[config.mk]
export PLATFORM = asap7
export DESIGN_NAME = delta_dram_arbiter_flat
export DESIGN_NICKNAME = d
export VERILOG_FILES = /design/src/rtl/delta_dram_arbiter_if.sv /design/src/rtl/delta_dram_arbiter.sv /design/src/flat_wrapper.sv
export SDC_FILE = /design/constraint.sdc
export NUM_CORES = 1
export LEC_CHECK = 0
export BUFFER_PORTS_ARGS = -buffer_cell BUFx2_ASAP7_75t_R
export CAP_MARGIN = 20
export CORE_ASPECT_RATIO = 1.5
export CORE_MARGIN = 2.5
export CORE_UTILIZATION = 38
export CORNER = TC
export DETAILED_ROUTE_END_ITERATION = 6
export PLACE_DENSITY = 0.84
export SETUP_SLACK_MARGIN = 5.0
export SYNTH_ARGS = -nofsm -noshare
export SYNTH_HDL_FRONTEND = slang
export SYNTH_SLANG_ARGS = --single-unit
[constraint.sdc]
# times in ps, capacitances in fF
create_clock -name clock -period 350 [get_ports clock]
set_clock_uncertainty 15 [all_clocks]
set_input_delay 70 -clock clock [delete_from_list [all_inputs] [get_ports clock]]
set_output_delay 70 -clock clock [all_outputs]
set_load 0.5 [all_outputs]
[src/rtl/delta_dram_arbiter_if.sv]
// Requester-side and DRAM-side signals of the Delta DRAM arbiter.
// Handshake: a requester holds req_read/req_write (plus addr/wdata) until it sees its req_ready bit; req_ready pulses together with DRAM_DataReady.
interface delta_dram_arbiter_if #(
    parameter int NUM_REQ = 3,
    parameter int ADDR_W  = 32,
    parameter int DATA_W  = 32
);
    logic [NUM_REQ-1:0]        req_read;
    logic [NUM_REQ-1:0]        req_write;
    logic [NUM_REQ-1:0]        req_lock;
    logic [NUM_REQ*ADDR_W-1:0] req_addr;
    logic [NUM_REQ*DATA_W-1:0] req_wdata;
    logic [DATA_W-1:0]         req_rdata;
    logic [NUM_REQ-1:0]        req_ready;
    logic                      DRAM_Read;
    logic                      DRAM_Write;
    logic [ADDR_W-1:0]         DRAM_Address;
    logic [DATA_W-1:0]         DRAM_WriteData;
    logic [DATA_W-1:0]         DRAM_ReadData;
    logic                      DRAM_DataReady;

    modport master (
        output req_read, req_write, req_lock, req_addr, req_wdata,
        output DRAM_ReadData, DRAM_DataReady,
        input  req_rdata, req_ready,
        input  DRAM_Read, DRAM_Write, DRAM_Address, DRAM_WriteData
    );

    modport slave (
        input  req_read, req_write, req_lock, req_addr, req_wdata,
        input  DRAM_ReadData, DRAM_DataReady,
        output req_rdata, req_ready,
        output DRAM_Read, DRAM_Write, DRAM_Address, DRAM_WriteData
    );
endinterface

[src/rtl/delta_dram_arbiter.sv]
// Round-robin arbiter sharing one DRAM port among the Delta loaders/writer,
// with per-requester grant locking for multi-word bursts.
module delta_dram_arbiter #(
    parameter int NUM_REQ = 3,
    parameter int ADDR_W  = 32,
    parameter int DATA_W  = 32
) (
    input  logic                 clock,
    input  logic                 reset,
    delta_dram_arbiter_if.slave  bus,
    output logic [NUM_REQ-1:0]   grant,
    output logic                 busy,
    output logic                 protocol_err,
    output logic [1:0]           fsm_state
);
    localparam int IDXW = (NUM_REQ > 1) ? $clog2(NUM_REQ) : 1;

    localparam logic [1:0] IDLE   = 2'd0;
    localparam logic [1:0] ACCESS = 2'd1;
    localparam logic [1:0] HOLD   = 2'd2;

    logic [1:0]         state;
    logic [NUM_REQ-1:0] grant_q;
    logic [IDXW-1:0]    g_idx;
    logic [IDXW-1:0]    rr_ptr;
    logic               perr_q;

    logic [NUM_REQ-1:0] req_any;
    logic               win_found;
    logic [IDXW-1:0]    win_idx;
    logic [IDXW-1:0]    cand;
    logic [IDXW-1:0]    next_ptr;
    logic               g_read;
    logic               g_write;
    logic               g_req;
    logic               g_lock;

    logic [ADDR_W-1:0]  addr_arr  [NUM_REQ];
    logic [DATA_W-1:0]  wdata_arr [NUM_REQ];

    logic               dram_read;
    logic               dram_write;
    logic [ADDR_W-1:0]  dram_addr;
    logic [DATA_W-1:0]  dram_wdata;
    logic [NUM_REQ-1:0] ready;

    assign req_any = bus.req_read | bus.req_write;

    always_comb begin
        for (int i = 0; i < NUM_REQ; i++) begin
            addr_arr[i]  = bus.req_addr[i*ADDR_W +: ADDR_W];
            wdata_arr[i] = bus.req_wdata[i*DATA_W +: DATA_W];
        end
    end

    // First requester at or after rr_ptr, wrapping.
    always_comb begin
        win_found = 1'b0;
        win_idx   = '0;
        cand      = '0;
        for (int k = 0; k < NUM_REQ; k++) begin
            cand = IDXW'((int'(rr_ptr) + k) % NUM_REQ);
            if (!win_found && req_any[cand]) begin
                win_found = 1'b1;
                win_idx   = cand;
            end
        end
    end

    assign next_ptr = (g_idx == IDXW'(NUM_REQ - 1)) ? '0 : g_idx + 1'b1;
    assign g_read   = bus.req_read[g_idx];
    assign g_write  = bus.req_write[g_idx];
    assign g_req    = g_read | g_write;
    assign g_lock   = bus.req_lock[g_idx];

    // A simultaneous read+write forwards only the read.
    always_comb begin
        dram_read  = 1'b0;
        dram_write = 1'b0;
        dram_addr  = '0;
        dram_wdata = '0;
        ready      = '0;
        if (state == ACCESS) begin
            dram_read  = g_read;
            dram_write = g_write & ~g_read;
            dram_addr  = addr_arr[g_idx];
            dram_wdata = wdata_arr[g_idx];
            if (bus.DRAM_DataReady && g_req)
                ready = grant_q;
        end
    end

    always_ff @(posedge clock) begin
        if (reset) begin
            state   <= IDLE;
            grant_q <= '0;
            g_idx   <= '0;
            rr_ptr  <= '0;
            perr_q  <= 1'b0;
        end else begin
            case (state)
                IDLE: begin
                    if (bus.DRAM_DataReady)
                        perr_q <= 1'b1;
                    if (win_found) begin
                        state   <= ACCESS;
                        g_idx   <= win_idx;
                        grant_q <= NUM_REQ'(1) << win_idx;
                    end
                end
                ACCESS: begin
                    if (g_read && g_write)
                        perr_q <= 1'b1;
                    if (!g_req) begin
                        perr_q  <= 1'b1;
                        state   <= IDLE;
                        grant_q <= '0;
                    end else if (bus.DRAM_DataReady) begin
                        rr_ptr <= next_ptr;
                        if (g_lock) begin
                            state <= HOLD;
                        end else begin
                            state   <= IDLE;
                            grant_q <= '0;
                        end
                    end
                end
                HOLD: begin
                    if (bus.DRAM_DataReady)
                        perr_q <= 1'b1;
                    if (g_req) begin
                        state <= ACCESS;
                    end else if (!g_lock) begin
                        state   <= IDLE;
                        grant_q <= '0;
                    end
                end
                default: begin
                    state   <= IDLE;
                    grant_q <= '0;
                end
            endcase
        end
    end

    assign bus.DRAM_Read      = dram_read;
    assign bus.DRAM_Write     = dram_write;
    assign bus.DRAM_Address   = dram_addr;
    assign bus.DRAM_WriteData = dram_wdata;
    assign bus.req_ready      = ready;
    assign bus.req_rdata      = bus.DRAM_ReadData;

    assign grant        = grant_q;
    assign busy         = (state != IDLE);
    assign protocol_err = perr_q;
    assign fsm_state    = state;
endmodule

[src/flat_wrapper.sv]
// flat-port wrapper written by rule: the top's interface ports become plain ports
module delta_dram_arbiter_flat 
#(
    parameter int NUM_REQ = 3,
    parameter int ADDR_W  = 32,
    parameter int DATA_W  = 32
)
  (clock, reset, grant, busy, protocol_err, fsm_state, bus_req_read, bus_req_write, bus_req_lock, bus_req_addr, bus_req_wdata, bus_DRAM_ReadData, bus_DRAM_DataReady, bus_req_rdata, bus_req_ready, bus_DRAM_Read, bus_DRAM_Write, bus_DRAM_Address, bus_DRAM_WriteData);
  delta_dram_arbiter_if #(.NUM_REQ(NUM_REQ), .ADDR_W(ADDR_W), .DATA_W(DATA_W)) bus_i ();
  input  logic clock;
  input  logic reset;
  output logic [NUM_REQ-1:0] grant;
  output logic busy;
  output logic protocol_err;
  output logic [1:0] fsm_state;
  input wire logic [$bits(bus_i.req_read)-1:0] bus_req_read;
  input wire logic [$bits(bus_i.req_write)-1:0] bus_req_write;
  input wire logic [$bits(bus_i.req_lock)-1:0] bus_req_lock;
  input wire logic [$bits(bus_i.req_addr)-1:0] bus_req_addr;
  input wire logic [$bits(bus_i.req_wdata)-1:0] bus_req_wdata;
  input wire logic [$bits(bus_i.DRAM_ReadData)-1:0] bus_DRAM_ReadData;
  input wire logic [$bits(bus_i.DRAM_DataReady)-1:0] bus_DRAM_DataReady;
  output wire logic [$bits(bus_i.req_rdata)-1:0] bus_req_rdata;
  output wire logic [$bits(bus_i.req_ready)-1:0] bus_req_ready;
  output wire logic [$bits(bus_i.DRAM_Read)-1:0] bus_DRAM_Read;
  output wire logic [$bits(bus_i.DRAM_Write)-1:0] bus_DRAM_Write;
  output wire logic [$bits(bus_i.DRAM_Address)-1:0] bus_DRAM_Address;
  output wire logic [$bits(bus_i.DRAM_WriteData)-1:0] bus_DRAM_WriteData;
  assign bus_i.req_read = bus_req_read;
  assign bus_i.req_write = bus_req_write;
  assign bus_i.req_lock = bus_req_lock;
  assign bus_i.req_addr = bus_req_addr;
  assign bus_i.req_wdata = bus_req_wdata;
  assign bus_i.DRAM_ReadData = bus_DRAM_ReadData;
  assign bus_i.DRAM_DataReady = bus_DRAM_DataReady;
  assign bus_req_rdata = bus_i.req_rdata;
  assign bus_req_ready = bus_i.req_ready;
  assign bus_DRAM_Read = bus_i.DRAM_Read;
  assign bus_DRAM_Write = bus_i.DRAM_Write;
  assign bus_DRAM_Address = bus_i.DRAM_Address;
  assign bus_DRAM_WriteData = bus_i.DRAM_WriteData;
  delta_dram_arbiter #(.NUM_REQ(NUM_REQ), .ADDR_W(ADDR_W), .DATA_W(DATA_W)) u_core (.clock(clock), .reset(reset), .bus(bus_i), .grant(grant), .busy(busy), .protocol_err(protocol_err), .fsm_state(fsm_state));
endmodule
==> impl_metrics.csv, run 1 <==
group,metric,value,unit
outcome,status,"complete, but fails checks",
outcome,violations,"setup timing",
logic_synthesis,seq_area_frac_synth,7.18,%
logic_synthesis,syn_nets,651,
sta,rsz0062_at_grt,"true",
placed_design,dp_hpwl,1740,um
logic_synthesis,ys_async_sr_fraction,0,%
grt,grt_usage,9.66,%
die,dieWidth,13.4,um
sta,fin_ws,-28.1,ps
cts,clkTransAtPathRegs,16,ps
setup_path,critPathKind,"reg -> out",
logic_synthesis,synth.most_common_cell,"AND2x2",
die,initial_core_util,39.0,%
power_and_ir_drop,vdd_drop_max,0.00199,V
grt,grt_overflow,0,
cells_and_area,nets,895,
placed_design,placed_cell_area,59.9,sq um
logic_synthesis,yosys.area.top_type_share,30.4,%
die,coreArea,104,sq um
run,cap_viol_max_count,0,
sta,clock.fmax,2650,MHz
grt,grt_max_degree,70,
cts,h-tree-depth,1,
logic_synthesis,synthTopCellsByCount,"AND2x2, AO21x1, BUFx2, AO22x1, INVx1",
cts,clockRootBuffer,"BUFx4",
cts,cts_buffers,3,
routing,ant_nets,0,
sta,setup_violations,71,
power_and_ir_drop,p_leak,61.6,nW
logic_synthesis,yosysWarnings,1,
cells_and_area,n_fill_cell,534,
die,pin_count,344,
sta,fin_crit,378,ps
cells_and_area,area.growth.synth_to_final,58.2,%
die,fp.dieArea,237,sq um
routing,drc,0,
hold_path,min_path_type,"in -> reg",
placed_design,place_ws,23.9,ps
cells_and_area,final_cell_area,64.2,sq um
routing,drtIter0Drc,122,
setup_path,arrival,293,ps
die,row_count,46,
cts,clock_path_buffers,2,
placed_design,dpl.cell_count,728,
sta,slew_viol_final,0,
sta,post-route-period-util,108,%
logic_synthesis,synth_largest_area_cell,"AND2x2",
cells_and_area,drive_gt1_share,72.6,%
sta,final_hold_viol_count,0,
logic_synthesis,synth.cell_area,40.6,sq um
placed_design,gp_congestion,0.598,
setup_path,cp-start-kind,"flop",
die,die_y,17.7,um
logic_synthesis,yosysUniqueCellTypes,25,
placed_design,portBuffers,279,
cts,clock_sinks,10,
cells_and_area,final_core_utilization,61.8,%
routing,drt-total-wl,2120,um
setup_path,endpoint_kind,"output port",
logic_synthesis,synth.area.top_cells,"AND2x2, AO22x1, AO21x1, BUFx2, DFFHQNx1",
routing,wire_per_inst,2.83,um
grt,grt_pass1_vias,4848,
cts,cts_tree,"done",
logic_synthesis,synthFlopType,"DFFHQNx1",
logic_synthesis,synth-seq-cells,10,
power_and_ir_drop,power.density,6960,nW/um^2
setup_path,worstPathMaxFanout,37,
routing,first_pass_iters,4,
sta,maxSlewHeadroom,56.8,%
grt,grt_pass1_wl,2820,um
routing,routed-via-count,5157,
setup_path,required,265,ps
logic_synthesis,syn_avg_cell_area,0.0978,sq um
cells_and_area,layout.cells.non_filler,750,
sta,tightest_slew,138,ps
logic_synthesis,syn_inst,415,
routing,viasPerCell,6.88,
cts,clk_latency,48,ps
cells_and_area,diodes,0,
-- layout make-up --
cell class	instances	area [sq um]	area share [%]
multi-input cells	320	32.7	51.0
repair buffers	310	24.8	38.6
flip-flops and latches	10	2.95	4.59
well taps	92	2.68	4.18
inverters	14	0.656	1.02
clock buffers	4	0.423	0.658
-- power by group --
| group | internal [W] | switching [W] |
|---|---|---|
| clock | 0.0000206 | 0.0000129 |
| sequential | 0.0000409 | 0.00000296 |
| combinational | 0.000224 | 0.000145 |
-- flip-flops by register name, summed over array words and instances (netlist names) --
name	cells
u_core.grant	3
u_core.protocol_err	1
u_core.g_idx	2
u_core.rr_ptr	2
u_core.fsm_state	2
-- cells in the final DEF, fill, tap and decap left out, types with 2 or more instances in the layout --
cell        n
AND3x1      5
OA211x2     5
OA21x2      5
BUFx2     264
BUFx12f     4
BUFx6f     14
AO21x1     72
OR2x2       2
BUFx3      28
AND2x4     16
NOR2x1      6
DFFHQNx2    2
INVx1      12
BUFx4       3
AOI21x1     3
AO22x2      4
DFFHQNx1    8
OR4x1       2
AO32x1      3
AND2x2    125
NAND2x1     3
AO22x1     61
-- worst paths after layout --
path	cells after the start	end	start	slack (ps)
worst min register to register	2	u_core.grant[2]	u_core.grant[2]	61
worst min-delay path	2	u_core.fsm_state[0]	reset	16
worst max-delay path	7	bus_DRAM_Address[29]	u_core.g_idx[1]	-28
worst max register to register	10	u_core.grant[2]	u_core.g_idx[1]	-3
-- per-layer routing --
layer	vias to the layer above	part of all wire [%]	wire, um	GRT usage [%]
M1	1897	-	-	-
M2	2497	27	567	15.3
M3	521	42	880	17.9
M4	236	15	324	5.94
M5	6	16	345	8.78
M6	0	0.094	2	0.131
M7	-	0	0	0
-- critical path, cell delays in order (launching register included) --
cell and delay, ps:
DFFHQNx2 63, BUFx6f 27, BUFx12f 24, AND2x2 31, AO21x1 22, AO22x1 27
AND2x2 21, BUFx2 19
-- metrics by stage --
step | setup TNS, ps | hold slack (ps) | total power (W)
after floorplan | 0 | 49.7 | 0.000275
after CTS | -1159 | 16.1 | 0.000416
after global placement | 0 | 55.8 | 0.000366
final | -1419 | 15.9 | 0.000447
after detailed placement | 0 | 56.3 | 0.000372
after global routing | -1894 | 15.4 | 0.000463
-- logic make-up after synthesis --
logic type | count (synthesis) | share of synthesized area [%]
AO/OA/AOI/OAI | 157 | 42.5
buffers and inverters | 85 | 14.7
XOR/XNOR | 1 | 0.395
flip-flops | 10 | 7.18
AND/OR/NAND/NOR | 162 | 35.3
-- repair_timing --
action | 4_1_cts | 5_1_grt
setup buffers | 3 | 9
cloned | 2 | 5
resized for setup | 15 | 49
pin swaps | 8 | 10
endpoints found under the setup margin | 69 | 72
hold buffers | 0 | 0
(Power assumes the default switching activity.)
==> run 2, diff against run 1 <==
- GPL_TIMING_DRIVEN: default -> 0
- SETUP_SLACK_MARGIN: 5.0 -> default
==> impl_metrics.csv, run 2 (synthesis results as in run 1) <==
group,metric,value,unit
routing,drt-total-wl,2300,um
setup_path,endpoint_kind,"output port",
power_and_ir_drop,vdd_drop_max,0.00155,V
grt,grt_max_degree,11,
placed_design,dp_hpwl,2060,um
sta,maxSlewHeadroom,80.1,%
die,initial_core_util,39.0,%
cts,clockRootBuffer,"BUFx4",
power_and_ir_drop,p_leak,69.7,nW
power_and_ir_drop,power,0.000473,W
power_and_ir_drop,power.density,6690,nW/um^2
die,row_count,46,
sta,final_hold_viol_count,0,
setup_path,worstPathMaxFanout,6,
power_and_ir_drop,combPwrFrac,83.7,%
grt,grt_pass1_wl,3100,um
sta,clock.fmax,2700,MHz
cts,clock_sinks,10,
cells_and_area,final_cell_area,70.7,sq um
sta,fin_ws,-20.0,ps
cts,clkTransAtPathRegs,17,ps
routing,routed-via-count,5294,
grt,grt_overflow,0,
setup_path,critPathKind,"reg -> out",
die,die_y,17.7,um
cells_and_area,diodes,0,
outcome,violations,"setup timing",
cts,cts_buffers,3,
placed_design,gp_congestion,0.613,
power_and_ir_drop,p_int,0.000309,W
setup_path,crit_top_cell,"AND2x2",
cells_and_area,final_cell_mix,"BUFx2, AND2x2, AO21x1, AO22x1, BUFx3",
setup_path,required,265,ps
sta,fin_crit,370,ps
setup_path,slowest_stage,"DFFHQNx1",
setup_path,cp-start-kind,"flop",
sta,setup_violations,68,
cells_and_area,final_core_utilization,68.0,%
power_and_ir_drop,p_sw,0.000164,W
setup_path,cp_top_family,"buffers and inverters",
routing,ant_nets,0,
setup_path,cp_cell_sequence,"BUFx6f > BUFx12f > BUFx4f > AND2x2 > AO21x1 > AO22x1 > AND2x2 > BUFx2",
cells_and_area,nets,980,
sta,rsz0062_at_grt,"true",
cells_and_area,area.growth.synth_to_final,74.2,%
routing,first_pass_iters,4,
sta,tightest_slew,63.6,ps
placed_design,portBuffers,311,
power_and_ir_drop,swShare,34.6,%
cts,clk_latency,49,ps
routing,drtIter0Drc,113,
grt,grt_pass1_vias,5215,
routing,viasPerCell,6.34,
outcome,status,"complete, but fails checks",
die,pin_count,344,
cts,clock_path_buffers,2,
setup_path,cp_num_buf_inv,4,
sta,post-route-period-util,106,%
cts,h-tree-depth,1,
cells_and_area,largest_reg_flops,3,
cts,ctsHoldBuffers,0,
die,coreArea,104,sq um
power_and_ir_drop,power.share.clock,7.3,%
routing,drc,0,
hold_path,min_path_type,"in -> reg",
cells_and_area,final_common_cell,"BUFx2",
run,cap_viol_max_count,0,
die,dieWidth,13.4,um
setup_path,arrival,285,ps
power_and_ir_drop,p_seq_share,9.0,%
setup_path,max_stage_delay,58,ps
cells_and_area,drive_gt1_share,75.2,%
sta,slew_viol_final,0,
routing,wire_per_inst,2.75,um
grt,grt_usage,10.6,%
placed_design,placed_cell_area,65.9,sq um
cts,cts_tree,"done",
die,fp.dieArea,237,sq um
## run 2: worst paths after layout
path,start,depth (start not counted),slack (ps),to
setup reg to reg,u_core.g_idx[1],9,17,u_core.grant[1]
hold / removal,reset,2,16,u_core.fsm_state[0]
setup / recovery,u_core.g_idx[1],8,-20,bus_DRAM_Address[11]
hold reg to reg,u_core.grant[2],2,56,u_core.grant[2]
## run 2: metal layers
metal | vias to the layer above | GRT usage [%] | wire length [um]
M5 | 2 | 9.17 | 369
M1 | 2067 | - | -
M7 | - | 0 | 0
M2 | 2500 | 16.5 | 608
M6 | 2 | 0 | 0
M4 | 201 | 9.40 | 455
M3 | 522 | 18.3 | 866
## run 2: final cells by class
class	count	area [sq um]
Fill cell	624	33.2
Multi-Input combinational cell	320	32.1
Timing Repair Buffer	328	25.1
Buffer	67	6.79
Sequential cell	10	2.92
Tap cell	92	2.68
Inverter	14	0.671
Clock buffer	4	0.423
## run 2: timing repair
| action | CTS | global route |
|---|---|---|
| cloned | 0 | 3 |
| pin swaps | 6 | 11 |
| endpoints found under the setup margin | 69 | 69 |
| setup buffers | 7 | 7 |
| resized for setup | 50 | 63 |
## run 2: stage by stage
stage               instances  hold slack, ps  setup TNS [ps]  setup WS, ps
floorplan                 415            49.7               0          25.1
global placement          818            54.6           -64.1         -21.5
detailed placement        818            55.2           -66.4         -22.4
CTS                       828            16.5           -1211         -28.3
global route              835            15.9           -1496         -27.9
finish                    835            16.2            -966         -20.0
## run 2: power groups by stage
| stage | Combinational [W] | Sequential (W) | Clock, W |
|---|---|---|---|
| 2_1_floorplan | 0.000231 | 0.0000447 | 0 |
| 3_3_place_gp | 0.000343 | 0.0000452 | 0 |
| 3_5_place_dp | 0.000348 | 0.0000453 | 0 |
| 4_1_cts | 0.000370 | 0.0000427 | 0.0000340 |
| 5_1_grt | 0.000415 | 0.0000431 | 0.0000350 |
| 6_report | 0.000396 | 0.0000428 | 0.0000344 |
==> run 3, diff against run 2 <==
- CELL_PAD_IN_SITES_DETAIL_PLACEMENT: default -> 1
- CELL_PAD_IN_SITES_GLOBAL_PLACEMENT: default -> 1
- CORE_UTILIZATION: 38 -> 24
- PLACE_DENSITY: 0.84 -> default
- PLACE_DENSITY_LB_ADDON: default -> 0.1
==> impl_metrics.csv, run 3 (synthesis results as in run 1) <==
group,metric,value,unit
grt,grt_overflow,0,
hold_path,min_path_type,"in -> reg",
die,initial_core_util,24.6,%
routing,drt-total-wl,2470,um
placed_design,placed_cell_area,66.6,sq um
routing,drc,0,
sta,maxSlewHeadroom,78.4,%
cells_and_area,largest_reg_flops,3,
outcome,status,"complete, but fails checks",
run,cap_viol_max_count,0,
cts,clkTransAtPathRegs,17,ps
sta,slew_viol_final,0,
cells_and_area,nets,979,
outcome,violations,"setup timing",
sta,clock.fmax,2710,MHz
cells_and_area,regArea,2.92,sq um
die,row_count,58,
sta,setup_violations,65,
placed_design,portBuffers,311,
cts,ctsHoldBuffers,0,
routing,ant_nets,0,
cells_and_area,layout.cells.non_filler,858,
cells_and_area,n_fill_cell,1328,
routing,viasPerCell,6.04,
setup_path,r2r_start,"u_core.g_idx[1]",
power_and_ir_drop,power.density,6550,nW/um^2
cts,clk_latency,48,ps
grt,grt_pass1_vias,5499,
die,die_y,20.9,um
die,dieWidth,15.6,um
cells_and_area,final_cell_area,70.2,sq um
cells_and_area,multi_input_area,32.0,sq um
cells_and_area,drive_gt1_share,75.2,%
power_and_ir_drop,p_leak,66.3,nW
setup_path,max_stage_delay,57,ps
setup_path,critPathKind,"reg -> out",
die,pin_count,344,
grt,grt_usage,8.51,%
setup_path,slowest_stage,"DFFHQNx1",
power_and_ir_drop,vdd_drop_max,0.00181,V
cts,cts_tree,"done",
die,coreArea,165,sq um
setup_path,worstReg2RegEnd,"u_core.grant[2]",
cells_and_area,final_common_cell,"BUFx2",
cts,clock_sinks,10,
setup_path,cp-endpoint,"bus_DRAM_Address[22]",
sta,fin_crit,369,ps
sta,fin_ws,-19.4,ps
cts,h-tree-depth,1,
hold_path,hold_depth,2,
die,fp.dieArea,327,sq um
cells_and_area,area.growth.synth_to_final,73.0,%
routing,first_pass_iters,4,
setup_path,cp_cell_sequence,"BUFx6f > BUFx12f > BUFx6f > AND2x2 > AO21x1 > AO22x1 > AND2x2 > BUFx2",
cts,clockRootBuffer,"BUFx4",
setup_path,ff2ff_path_depth,10,
cts,clock_path_buffers,2,
cells_and_area,diodes,0,
setup_path,arrival,284,ps
sta,final_hold_viol_count,0,
setup_path,reg2reg_slack,8,ps
sta,post-route-period-util,106,%
sta,tightest_slew,69.0,ps
setup_path,crit_path_start,"u_core.g_idx[1]",
cells_and_area,final_cell_mix,"BUFx2, AND2x2, AO21x1, AO22x1, BUFx3",
routing,routed-via-count,5184,
setup_path,cp-start-kind,"flop",
placed_design,dpl.cell_count,842,
placed_design,dp_hpwl,2210,um
grt,grt_pass1_wl,3410,um
grt,grt_max_degree,11,
routing,wire_per_inst,2.88,um
setup_path,required,265,ps
routing,drtIter0Drc,46,
setup_path,worstPathMaxFanout,10,
placed_design,gp_congestion,0.569,
setup_path,endpoint_kind,"output port",
sta,rsz0062_at_grt,"true",
cts,cts_buffers,3,
-- run 3: cell type report --
type | count | area share (%)
multi-input combinational | 320 | 45.5
timing repair buffer | 326 | 34.6
buffer | 68 | 9.36
tap | 116 | 4.82
sequential | 10 | 4.15
inverter | 14 | 0.913
clock buffer | 4 | 0.602
-- run 3: through the flow --
stage                     hold slack, ps  utilization (%)  power [W]  TNS (ps)  worst slack, ps
after detailed placement            55.9             40.4   0.000397     -76.0            -25.3
after CTS                           15.5             41.9   0.000454     -1584            -33.1
after global placement              55.9             40.4   0.000394     -72.0            -24.2
after floorplan                     49.7                -   0.000275         0             25.1
after global routing                15.1             42.6   0.000484     -1508            -27.2
final                               15.5             42.6   0.000460      -934            -19.4
-- run 3: worst min-delay path by stage --
stage	from	endpoint	slack, ps
2_1_floorplan	reset	u_core.fsm_state[0]	50
3_3_place_gp	u_core.grant[2]	u_core.grant[2]	56
3_5_place_dp	u_core.grant[0]	u_core.grant[0]	56
4_1_cts	reset	u_core.fsm_state[0]	16
5_1_grt	reset	u_core.fsm_state[0]	15
6_report	reset	u_core.fsm_state[0]	15
-- run 3: worst max-delay path: cells and delay by family, from the launching register on --
family / cells / cell delay, ps
AOI/OAI and AO/OA: 2 / 47
DFF: 1 / 57
and+or+nand+nor: 2 / 40
buffers and inverters: 4 / 88
-- run 3: power breakdown --
group	switching, W	total [W]	internal (W)
Clock	0.0000135	0.0000341	0.0000206
Sequential	0.00000227	0.0000429	0.0000406
Combinational	0.000146	0.000383	0.000237
Total	0.000161	0.000460	0.000299
-- run 3: metal layers --
metal / wire (um) / global-route usage [%] / vias up
M1: - / - / 2065
M2: 730 / 13.5 / 2465
M3: 944 / 15.0 / 429
M4: 366 / 6.27 / 225
M5: 433 / 7.89 / 0
M6: 0 / 0 / 0
M7: 0 / 0 / -
-- run 3: repair_timing --
action | CTS | global route
gates cloned | 1 | 2
hold endpoints to repair | 0 | 0
gates resized for setup | 50 | 23
endpoints found under the setup margin | 69 | 72
pin swaps | 7 | 11
setup buffers | 8 | 5
